File: src/rtl/fifo_ctrl_param.sv
// Parametrised synchronous FIFO: one-hot write strobe into storage, occupancy flags,
// per-operation ack/error status and operation state. Define FIFO_ALMOST_EN for almost_full/almost_empty.
module fifo_ctrl_param #(
  parameter int unsigned DATA_WIDTH = 32,
  parameter int unsigned ADDR_WIDTH = 3
`ifdef FIFO_ALMOST_EN
  ,
  parameter int unsigned AF_LEVEL = (1 << ADDR_WIDTH) - 1,
  parameter int unsigned AE_LEVEL = 1
`endif
) (
  input  logic                         clk,
  input  logic                         reset,
  input  logic                         wr_en,
  input  logic                         rd_en,
  input  logic [DATA_WIDTH-1:0]        din,
  output logic [DATA_WIDTH-1:0]        dout,
  output logic [(1 << ADDR_WIDTH)-1:0] wr_sel,
  output logic                         full,
  output logic                         empty,
  output logic [ADDR_WIDTH:0]          data_count,
  output logic                         wr_ack,
  output logic                         wr_err,
  output logic                         rd_ack,
  output logic                         rd_err,
  output logic [2:0]                   state
`ifdef FIFO_ALMOST_EN
  ,
  output logic                         almost_full,
  output logic                         almost_empty
`endif
);

  localparam int unsigned DEPTH = 1 << ADDR_WIDTH;
  localparam int unsigned CW    = ADDR_WIDTH + 1;

  typedef enum logic [2:0] {
    ST_INIT     = 3'd0,
    ST_NO_OP    = 3'd1,
    ST_WRITE    = 3'd2,
    ST_WR_ERROR = 3'd3,
    ST_READ     = 3'd4,
    ST_RD_ERROR = 3'd5,
    ST_RDWR     = 3'd6
  } state_t;

  state_t                  r_state;
  logic [ADDR_WIDTH-1:0]   r_wr_ptr;
  logic [ADDR_WIDTH-1:0]   r_rd_ptr;
  logic [CW-1:0]           r_count;
  logic                    r_full;
  logic                    r_empty;
  logic [DATA_WIDTH-1:0]   r_dout;
  logic                    r_wr_ack;
  logic                    r_wr_err;
  logic                    r_rd_ack;
  logic                    r_rd_err;
  logic [DATA_WIDTH-1:0]   r_mem [DEPTH];

  logic                    w_wr_ok;
  logic                    w_rd_ok;
  logic [CW-1:0]           w_count_nxt;
  logic [DEPTH-1:0]        w_wr_sel;

  // Write and read are accepted independently; reset blocks both
  assign w_wr_ok     = wr_en && !r_full  && !reset;
  assign w_rd_ok     = rd_en && !r_empty && !reset;
  assign w_count_nxt = r_count + CW'(w_wr_ok) - CW'(w_rd_ok);

  always_comb begin
    w_wr_sel = '0;
    if (w_wr_ok) w_wr_sel[r_wr_ptr] = 1'b1;
  end

  // Storage is not reset; the strobe is the only write enable
  always_ff @(posedge clk) begin
    for (int unsigned i = 0; i < DEPTH; i++) begin
      if (w_wr_sel[i]) r_mem[i] <= din;
    end
  end

  always_ff @(posedge clk) begin
    if (reset) begin
      r_state  <= ST_INIT;
      r_wr_ptr <= '0;
      r_rd_ptr <= '0;
      r_count  <= '0;
      r_full   <= 1'b0;
      r_empty  <= 1'b1;
      r_dout   <= '0;
      r_wr_ack <= 1'b0;
      r_wr_err <= 1'b0;
      r_rd_ack <= 1'b0;
      r_rd_err <= 1'b0;
    end else begin
      if (w_wr_ok) r_wr_ptr <= r_wr_ptr + ADDR_WIDTH'(1);
      if (w_rd_ok) begin
        r_rd_ptr <= r_rd_ptr + ADDR_WIDTH'(1);
        r_dout   <= r_mem[r_rd_ptr];
      end
      r_count  <= w_count_nxt;
      r_full   <= (w_count_nxt == CW'(DEPTH));
      r_empty  <= (w_count_nxt == '0);
      r_wr_ack <= w_wr_ok;
      r_wr_err <= wr_en && !w_wr_ok;
      r_rd_ack <= w_rd_ok;
      r_rd_err <= rd_en && !w_rd_ok;
      // With both requests, the rejected side names the error state
      if (wr_en && rd_en) begin
        if (w_wr_ok && w_rd_ok) r_state <= ST_RDWR;
        else if (!w_rd_ok)      r_state <= ST_RD_ERROR;
        else                    r_state <= ST_WR_ERROR;
      end else if (wr_en) begin
        r_state <= w_wr_ok ? ST_WRITE : ST_WR_ERROR;
      end else if (rd_en) begin
        r_state <= w_rd_ok ? ST_READ : ST_RD_ERROR;
      end else begin
        r_state <= ST_NO_OP;
      end
    end
  end

`ifdef FIFO_ALMOST_EN
  logic r_almost_full;
  logic r_almost_empty;

  always_ff @(posedge clk) begin
    if (reset) begin
      r_almost_full  <= 1'b0;
      r_almost_empty <= 1'b1;
    end else begin
      r_almost_full  <= (32'(w_count_nxt) >= AF_LEVEL);
      r_almost_empty <= (32'(w_count_nxt) <= AE_LEVEL);
    end
  end

  assign almost_full  = r_almost_full;
  assign almost_empty = r_almost_empty;
`endif

  assign dout       = r_dout;
  assign wr_sel     = w_wr_sel;
  assign full       = r_full;
  assign empty      = r_empty;
  assign data_count = r_count;
  assign wr_ack     = r_wr_ack;
  assign wr_err     = r_wr_err;
  assign rd_ack     = r_rd_ack;
  assign rd_err     = r_rd_err;
  assign state      = r_state;

endmodule

File: config.mk
export PLATFORM = ihp-sg13g2
export DESIGN_NAME = fifo_ctrl_param
export DESIGN_NICKNAME = d
export VERILOG_FILES = /design/src/rtl/fifo_ctrl_param.sv
export SDC_FILE = /design/constraint.sdc
export NUM_CORES = 1
export LEC_CHECK = 0
export BUFFER_PORTS_ARGS = -buffer_cell sg13g2_buf_4
export CAP_MARGIN = 40
export CORE_ASPECT_RATIO = 0.6
export CORE_MARGIN = 20
export CORE_UTILIZATION = 45
export DETAILED_ROUTE_END_ITERATION = 10
export MAX_ROUTING_LAYER = Metal4
export SYNTH_ARGS = -nofsm -noshare
export SYNTH_HDL_FRONTEND = slang
export SYNTH_SLANG_ARGS = --single-unit
File: constraint.sdc
create_clock -name clk -period 2.8 [get_ports clk]
set_input_delay 0.42 -clock clk [delete_from_list [all_inputs] [get_ports clk]]
set_output_delay 0.42 -clock clk [all_outputs]
set_load 0.03 [all_outputs]
# After elaboration in Yosys (flattened, before gate mapping)
# Memories as Yosys holds them, arrays and structs flattened. A register that Yosys moved wholly into a read port is not among the register bits.
# Cells that the tools add are included.
# word_totals
reg_bits,19
mem_bits_rw,256
in_bits,36
elab_cells,87
memories,1
# classes
add_sub_neg,4
n_lt_le_gt_ge,2
eq_ne,1
muxes,47
reduce_logical,22
# mem_list
memory,words,width,rd,rd_clocked_by_memory_dff,write_ports,line,text
r_mem,8,32,1,1,1,58,logic [DATA_WIDTH-1:0] r_mem [DEPTH];
# ops
operator,n
32-bit 2-to-1 mux,7
32-bit OR reduction,7
3-bit 2-to-1 mux,12
1-bit 2-to-1 mux,26
1-bit logical AND,9
8-bit 2-to-1 mux,1
"3-bit by 1-bit adder with 3-bit output, second input constant",2
1-bit logical NOT,5
4-bit by 1-bit adder with 4-bit output,1
"4-bit equality test, second input constant",1
4-bit logical NOT,1
"3-bit by 4-bit < comparator with 1-bit output, second input constant",1
4-bit by 1-bit subtractor with 4-bit output,1
1-bit demux with 3-bit select,1
"3-bit by 1-bit >= comparator with 1-bit output, second input constant",1

# Depth between registers and ports, before layout
# Gate-level depths: netlist (run 1).
# depth
ltp_word,15
mapped_depth,7

# Least setup slack after synthesis (run 1)
# Ideal clock, no wire load.
# synth_path
kind,input to output
startpoint,input port reset
endpoint,output port wr_sel[2]
arrival_ps,1076
slack_ps,1304
stages,7
cell_sequence,buf_8 nor2_2 nand2_2 or3_1 buf_8 buf_16 inv_1
# synth_via
elab_chain_len,3
# synth_rtl
element,line,text
from (decl),13,"input logic reset,"
1-bit logical NOT,66,assign w_wr_ok = wr_en && !r_full && !reset;
1-bit logical AND,66,
8-bit 2-to-1 mux,72,if (w_wr_ok) w_wr_sel[r_wr_ptr] = 1'b1;
to (decl),18,"output logic [(1 << ADDR_WIDTH)-1:0] wr_sel,"
# Every way passes these cells.

# Worst setup path after layout (run 1)
# layout_path
startpoint,register r_full (netlist: full)
endpoint,output port wr_sel[3]
# layout_via
elab_chain_len,4
# layout_rtl
element,line,text
from (decl),51,logic r_full;
from (signal assigned),102,r_full <= (w_count_nxt == CW'(DEPTH));
1-bit logical NOT,66,
1-bit logical AND (2 in a row),66,
8-bit 2-to-1 mux,72,
# Every way passes these cells.

==> results of run 1 <==
==> sequential cells by signal (all words and copies together) (netlist names) <==
register / count
r_mem: 256
dout: 32
data_count: 4
r_rd_ptr: 3
r_wr_ptr: 3
state: 3
empty: 1
full: 1
rd_ack: 1
rd_err: 1
wr_ack: 1
wr_err: 1
==> worst max-delay path, stage by stage, from the launching register on <==
cell and delay [ns]:
dfrbpq_1 0.21, nand2b_2 0.15, nor2_2 0.12, nand2_2 0.10
nor2_1 0.54, buf_4 0.29
==> layout make-up <==
class                           count  area, um2  area share [%]
Clock buffer                       50       2270            7.45
Inverter                            6       32.7           0.107
Multi-Input combinational cell    525       8880            29.2
Sequential cell                   307      15000            49.4
Tie cell                          307       2230            7.32
Timing Repair Buffer              181       1980            6.50
==> cell usage in the layout, fill, tap and decap left out <==
| cell | Yosys | routed |
|---|---|---|
| a21oi_1 | 6 | 6 |
| nor3_2 | 1 | 1 |
| nor2_2 | 1 | 1 |
| nor2b_1 | 3 | 3 |
| or2_1 | 1 | 1 |
| mux2_1 | 254 | 254 |
| nand2_2 | 1 | 1 |
| xor2_1 | 5 | 5 |
| buf_16 | 3 | 50 |
| xnor2_1 | 4 | 4 |
| and2_1 | 1 | 1 |
| buf_1 | 45 | 82 |
| o21ai_1 | 3 | 3 |
| buf_4 | 15 | 89 |
| nor3_1 | 6 | 6 |
| and3_1 | 1 | 1 |
| nor2_1 | 117 | 117 |
| or3_1 | 1 | 1 |
| a22oi_1 | 4 | 4 |
| dfrbpq_1 | 307 | 307 |
| tiehi | 1 | 307 |
| nand2b_2 | 2 | 2 |
| mux4_1 | 64 | 64 |
| nand3_1 | 3 | 3 |
| buf_2 | 14 | 10 |
| nor4_1 | 32 | 32 |
| mux2_2 | 3 | 3 |
| inv_1 | 6 | 6 |
| nand2b_1 | 7 | 7 |
| nand2_1 | 5 | 5 |
==> where the power goes <==
group,switching (uW),internal [uW]
sequential,303,7060
clock,1310,2600
combinational,525,826
==> worst paths after layout <==
kind	from	to	slack, ns
setup / recovery	full	wr_sel[3]	0.70
hold / removal	dout[19]	dout[19]	0.31
setup reg to reg	full	r_mem[3][9]	0.93
hold reg to reg	dout[19]	dout[19]	0.31
==> through the flow <==
step	total power, uW	setup WS (ns)	utilization, %	hold slack [ns]
6_report	12600	0.705	55.9	0.313
5_1_grt	13000	0.530	55.9	0.279
4_1_cts	12700	0.611	55.9	0.281
3_5_place_dp	8760	0.657	51.8	0.309
3_3_place_gp	8740	0.622	51.8	0.308
2_1_floorplan	8370	1.30	-	0.296
==> metal layers <==
layer | global-route usage, % | share of wire (%) | vias to the layer above
Metal1 | - | - | 4229
Metal2 | 16.2 | 49 | 3607
Metal3 | 14.0 | 50 | 30
Metal4 | 0 | 0.43 | 0
Metal5 | - | 0 | -
==> kinds of logic (layout without fill, tap and decap cells) <==
family                    count (synthesis)  after routing  synth area share, %
muxes                                   321            321                 28.0
DFF                                     307            307                 59.2
buffers and inverters                   110            237                 5.81
AOI/OAI and AO/OA                        13             13                0.492
other                                     1            307               0.0286
xor gates and xnor gates                  9              9                0.514
and+or+nand+nor                         182            182                 5.97
==> results.yml, run 1 <==
timing:
  drv_fanout: 0
  worst_slew_pin_slew_ns: 0.689
  fmax_mhz: 477
  finClkSkew_ns: 0.00692
  drv_slew: 0
  period_needed_ns: 2.10
  finalHoldViolations: 0
  setup_viol: 0
  finalCritPeriodShare_pct: 74.8
  slew-limit-headroom_pct: 72.5
  grt_setup_unrepaired: "no"
  finalSetupTns_ns: 0
global_routing:
  grt_util_all_layers_pct: 10.4
  antenna_found_initial: 0
  grt_max_degree: 9
  grt_pass1_vias: 9003
  grt_pass1_wl_um: 67600
  overflow: 0
setup_path:
  crit_required_ns: 2.38
  arrival_ns: 1.68
  worstPathMaxFanout: 8
  rr_worst_depth: 6
  endpoint_kind: "output port"
  critPathLaunchType: "flop"
  critPathKind: "reg2out"
synth:
  ys_top_cells_by_area: "dfrbpq_1 (59%), mux2_1 (18%), mux4_1 (9.6%)"
  avgSynthCellArea_um2: 26.9
  synth_ff_type: "dfrbpq_1"
  synth_seq_cells: 307
  synth_common_cells: "dfrbpq_1 (307), mux2_1 (254), nor2_1 (117)"
  ys_warn_count: 1
  yosysSeqAreaShare_pct: 59.2
  yosysMostFrequentCell: "dfrbpq_1"
  synth_area_mm2: 0.0254
  synth_top_area_cell: "dfrbpq_1"
  synth.top_cell.area_share_pct: 59.2
  syn_inst: 943
  ys_types: 31
hold_path:
  min_path_cells: 2
  hold_path_class: "reg2reg"
pwr:
  ir_drop_mv: 4.95
  leakagePower_uw: 1.70
  powerDensity_mw_per_mm2: 415
place:
  place_hpwl_um: 32800
  io_buffers: 88
  place_congestion: 0.614
  dpl_cell_area_mm2: 0.0282
  dpl.cell_count: 1326
cts:
  cts.clk_slew.worst_paths_ns: 0.02
  clock_latency_ns: 0.27
  cts_tree: "done"
  holdBufCountCts: 0
  root_buffer: "buf_16"
  cts.sinks: 307
  cts_buffer_depth: 3
  cts_setup_buffers: 0
  cts_made_buffers: 48
  cts_resized: 0
  h-tree-depth: 3
floorplan:
  io_pins: 89
  fp.dieW_um: 347
  core_area_mm2: 0.0544
  die_area_mm2: 0.0777
  taps: 0
  row_count: 47
  start_util_pct: 46.7
  die_h_um: 224
outcome:
  status: "finished, final reports clean"
route:
  drt_iter0_drc: 231
  metal4WireLength_um: 193
  num_vias: 7866
  wl_metal3_um: 22400
  finalWirelength_um: 44400
  dr.pass1.iters: 4
  routedWlPerCell_um: 32.3
  drc: 0
  antenna_left: 0
  routedLengthmetal2_um: 21800
  via_per_inst: 5.72
layout:
  syn_to_final_growth_pct: 19.8
  fin_nets: 1412
  antenna_cells: 0
  drive_gt1_share_pct: 11.4
  final_cells: 1376
  stdcell_area_mm2: 0.0304
  num-fill-cells: 2754
job:
  cap_violations: 0
Note: power is estimated with default switching activity, not from simulation.
==> inputs of run 2 (changes only) <==
Clock period 2.8 ns to 2 ns, I/O delays scaled along.
==> results.yml, run 2 (synthesis results as in run 1) <==
floorplan:
  io_pins: 89
  core_area_mm2: 0.0544
  die_area_mm2: 0.0777
  die_h_um: 224
  row_count: 47
  taps: 0
  start_util_pct: 46.7
  fp.dieW_um: 347
route:
  antenna_left: 0
  num_vias: 7813
  drt_iter0_drc: 266
  routedWlPerCell_um: 31.4
  routedLengthmetal2_um: 21700
  wl_metal3_um: 21600
  drc: 0
  via_per_inst: 5.65
  dr.pass1.iters: 4
  metal4WireLength_um: 173
  finalWirelength_um: 43400
timing:
  finalCritPeriodShare_pct: 86.5
  finalSetupTns_ns: 0
  setup_viol: 0
  finClkSkew_ns: 0.00739
  worst_slew_pin_slew_ns: 0.416
  period_needed_ns: 1.73
  fmax_mhz: 578
  grt_setup_unrepaired: "no"
  finalHoldViolations: 0
  slew-limit-headroom_pct: 83.4
  drv_slew: 0
  drv_fanout: 0
  hold_ws_ns: 0.210
setup_path:
  rr_startpoint: "full"
  worstPathMaxFanout: 8
  rr_worst_depth: 7
  reg2reg_slack_ns: 0.41
  critPathLaunchType: "flop"
  critPathKind: "reg2out"
  timing.rr.end: "r_mem[5][13]"
  arrival_ns: 1.43
  endpoint_kind: "output port"
  crit_required_ns: 1.70
layout:
  antenna_cells: 0
  drive_gt1_share_pct: 12.7
  stdcell_area_mm2: 0.0306
  final_cell_mix: "dfrbpq_1 (307), tiehi (307), mux2_1 (254)"
  fin_nets: 1418
  largest_reg_flops: 256
  top_register: "r_mem"
  syn_to_final_growth_pct: 20.3
global_routing:
  grt_max_degree: 9
  antenna_found_initial: 0
  grt_pass1_wl_um: 66400
  grt_pass1_vias: 9013
  grt_util_all_layers_pct: 10.2
  overflow: 0
hold_path:
  min_to: "state[1]"
  min-delay-start: "rd_en"
  hold_path_class: "in2reg"
  min_path_cells: 2
outcome:
  status: "finished, final reports clean"
job:
  cap_violations: 0
place:
  place_congestion: 0.616
  io_buffers: 88
  dpl_cell_area_mm2: 0.0283
  place_hpwl_um: 32200
cts:
  root_buffer: "buf_16"
  cts_setup_buffers: 0
  cts.sinks: 307
  holdBufCountCts: 0
  cts_made_buffers: 48
  clock_latency_ns: 0.27
  h-tree-depth: 3
  cts_resized: 0
  cts_buffer_depth: 3
  cts_tree: "done"
  cts.clk_slew.worst_paths_ns: 0.02
pwr:
  ir_drop_mv: 7.16
  powerDensity_mw_per_mm2: 579
  leakagePower_uw: 1.71
-- run 2: changes by cell type in the layout (fill, tap and decap cells not counted) --
cell and change:
buf_2 +13, buf_8 +4, buf_4 +1, buf_1 -12
-- run 2: final cells by class --
class | instances | area, um2
repair buffers | 187 | 2120
fillers | 2692 | 23800
inverters | 6 | 32.7
multi-input cells | 525 | 8880
tie cells | 307 | 2230
clock buffers | 50 | 2270
flip-flops and latches | 307 | 15000
-- run 2: report_power, final --
group	total, uW	internal (uW)	switching [uW]
logic	1910	1170	744
registers	10300	9880	429
clock network	5480	3640	1840
total	17700	14700	3020
-- run 2: layer usage --
metal   GRT usage, %  vias to the layer above  part of all wire [%]
Metal1             -                     4248                     -
Metal2          16.0                     3534                    50
Metal3          13.6                       31                    50
Metal4             0                        0                  0.40
Metal5             -                        -                     0
-- run 2: worst max path at each step --
stage              endpoint   from  slack [ns]
3_3_place_gp   r_mem[5][20]  wr_en        0.30
5_1_grt           wr_sel[5]   full        0.13
4_1_cts           wr_sel[5]   full        0.20
2_1_floorplan     wr_sel[2]   full        0.71
3_5_place_dp   r_mem[5][13]  wr_en        0.30
6_report          wr_sel[5]   full        0.27
-- run 2: per-stage QoR --
step	util, %	cells	total power [uW]	setup slack [ns]
after floorplan	-	1249	11700	0.707
after global placement	52.0	1332	12300	0.302
after detailed placement	52.0	1332	12300	0.296
after CTS	56.2	1382	17800	0.203
after global routing	56.2	1382	18300	0.125
final	56.2	1382	17700	0.269
-- run 2: worst max-delay path, stage by stage, from the launching register on --
cell and delay (ns):
dfrbpq_1 0.21, nand2b_2 0.14, nor2_2 0.13, nand2b_2 0.11
nor2_1 0.18, buf_2 0.22, buf_4 0.16
==> inputs of run 3 (changes only) <==
Settings changed: BUFFER_PORTS_ARGS -buffer_cell sg13g2_buf_4 to -buffer_cell sg13g2_buf_2, CTS_BUF_LIST from default to sg13g2_buf_2.
==> results.yml, run 3 (synthesis results as in run 1) <==
setup_path:
  timing.rr.end: "r_mem[1][13]"
  worstPathMaxFanout: 7
  rr_worst_depth: 7
  crit_required_ns: 1.70
  critPathLaunchType: "flop"
  endpoint_kind: "output port"
  rr_startpoint: "full"
  reg2reg_slack_ns: 0.50
  critPathKind: "reg2out"
  arrival_ns: 1.55
place:
  dpl.cell_count: 1326
  place_congestion: 0.620
  place_hpwl_um: 32600
  io_buffers: 88
global_routing:
  grt_util_all_layers_pct: 10.4
  grt_pass1_wl_um: 67900
  antenna_found_initial: 1
  grt_max_degree: 17
  overflow: 0
  grt_pass1_vias: 9282
floorplan:
  io_pins: 89
  start_util_pct: 46.7
  taps: 0
  die_area_mm2: 0.0777
  core_area_mm2: 0.0544
  fp.dieW_um: 347
  row_count: 47
  die_h_um: 224
route:
  drc: 0
  via_per_inst: 5.36
  routedWlPerCell_um: 29.6
  finalWirelength_um: 44600
  num_vias: 8067
  dr.pass1.iters: 4
  drt_iter0_drc: 186
  antenna_left: 0
cts:
  h-tree-depth: 4
  root_buffer: "buf_2"
  cts_made_buffers: 86
  cts.sinks: 307
  cts_buffer_depth: 3
  cts.clk_slew.worst_paths_ns: 0.06
  cts_tree: "done"
  clock_latency_ns: 0.54
timing:
  drv_fanout: 1
  period_needed_ns: 1.85
  worst_slew_pin_slew_ns: 0.368
  setup_viol: 0
  finClkSkew_ns: 0.0377
  finalCritPeriodShare_pct: 92.6
  finalSetupTns_ns: 0
  drv_slew: 0
  slew-limit-headroom_pct: 85.3
  fmax_mhz: 540
  grt_setup_unrepaired: "yes"
  finalHoldViolations: 0
pwr:
  leakagePower_uw: 1.70
  switchingPower_uw: 2750
  netSwitchingFraction_pct: 18.7
  powerDensity_mw_per_mm2: 496
  clkPwrFrac_pct: 17.5
  p_seq_share_pct: 69.5
  p_comb_share_pct: 13.0
  p_int_uw: 12000
  ir_drop_mv: 5.26
layout:
  num-fill-cells: 2851
  layout_commonest_cell: "tiehi"
  final_cell_mix: "tiehi (307), dfrbpq_1 (306), mux2_1 (254)"
  drive_gt1_share_pct: 15.2
  largest_reg_flops: 256
  top_register: "r_mem"
  fin_nets: 1497
  final_cells: 1506
  syn_to_final_growth_pct: 16.7
outcome:
  violations: "fanout limit"
  status: "complete, but fails checks"
job:
  cap_violations: 0
hold_path:
  min_to: "dout[8]"
  hold_path_class: "reg2reg"
  min-delay-start: "dout[8]"
  min_path_cells: 2
## run 3: worst max-delay path by stage
stage | from | end | slack [ns]
2_1_floorplan | full | wr_sel[2] | 0.71
4_1_cts | full | wr_sel[2] | 0.01
5_1_grt | full | wr_sel[4] | -0.05
3_3_place_gp | wr_en | r_mem[1][10] | 0.42
3_5_place_dp | rd_en | dout[11] | 0.38
6_report | full | wr_sel[5] | 0.15
## run 3: metrics by stage
| step | cell area, um2 | util [%] | total power, uW | hold slack, ns | setup slack (ns) |
|---|---|---|---|---|---|
| after global routing | 29600 | 54.5 | 15300 | 0.271 | -0.0501 |
| final | 29600 | 54.5 | 14700 | 0.315 | 0.149 |
| after floorplan | 27600 | - | 11700 | 0.296 | 0.707 |
| after detailed placement | 27800 | 51.1 | 12200 | 0.304 | 0.379 |
| after global placement | 27800 | 51.1 | 12200 | 0.299 | 0.415 |
| after CTS | 29100 | 53.5 | 14700 | 0.000234 | 0.0129 |
## run 3: power by group through the flow
stage | Clock [uW] | Sequential, uW | Combinational [uW]
floorplan | 0 | 10300 | 1410
global placement | 0 | 10400 | 1830
detailed placement | 0 | 10400 | 1860
CTS | 2590 | 10200 | 1890
global route | 2880 | 10300 | 2080
finish | 2570 | 10200 | 1910
## run 3: final cells by class
type / count / area [um2] / share of cell area [%]
diodes: 1 / 5.44 / 0.0184
flip-flops and latches: 307 / 15000 / 50.7
inverters: 6 / 32.7 / 0.110
repair buffers: 228 / 2380 / 8.04
clock inverters: 35 / 196 / 0.661
multi-input cells: 525 / 8880 / 30.0
tie cells: 307 / 2230 / 7.51
clock buffers: 97 / 880 / 2.97
## run 3: what timing repair did
action / in CTS / in global routing
gates resized for setup: 0 / 11
hold buffers: 11 / 26
hold endpoints to repair: 23 / 208
endpoints found under the setup margin: 0 / 8
setup buffers: 0 / 10
## run 3: worst max-delay path, cell delays in order, from the launching register on
cell and delay, ns:
dfrbpq_2 0.21, nand2b_2 0.13, nor2_2 0.14, nand2b_2 0.12
nor2_1 0.17, buf_8 0.14, buf_2 0.13
## run 3: metal layers
metal / track usage (%) / vias to the layer above / routed length [um]
Metal5: - / - / 0
Metal4: 0.0272 / 0 / 177
Metal3: 14.0 / 26 / 22400
Metal2: 16.0 / 3623 / 22000
Metal1: - / 4418 / -
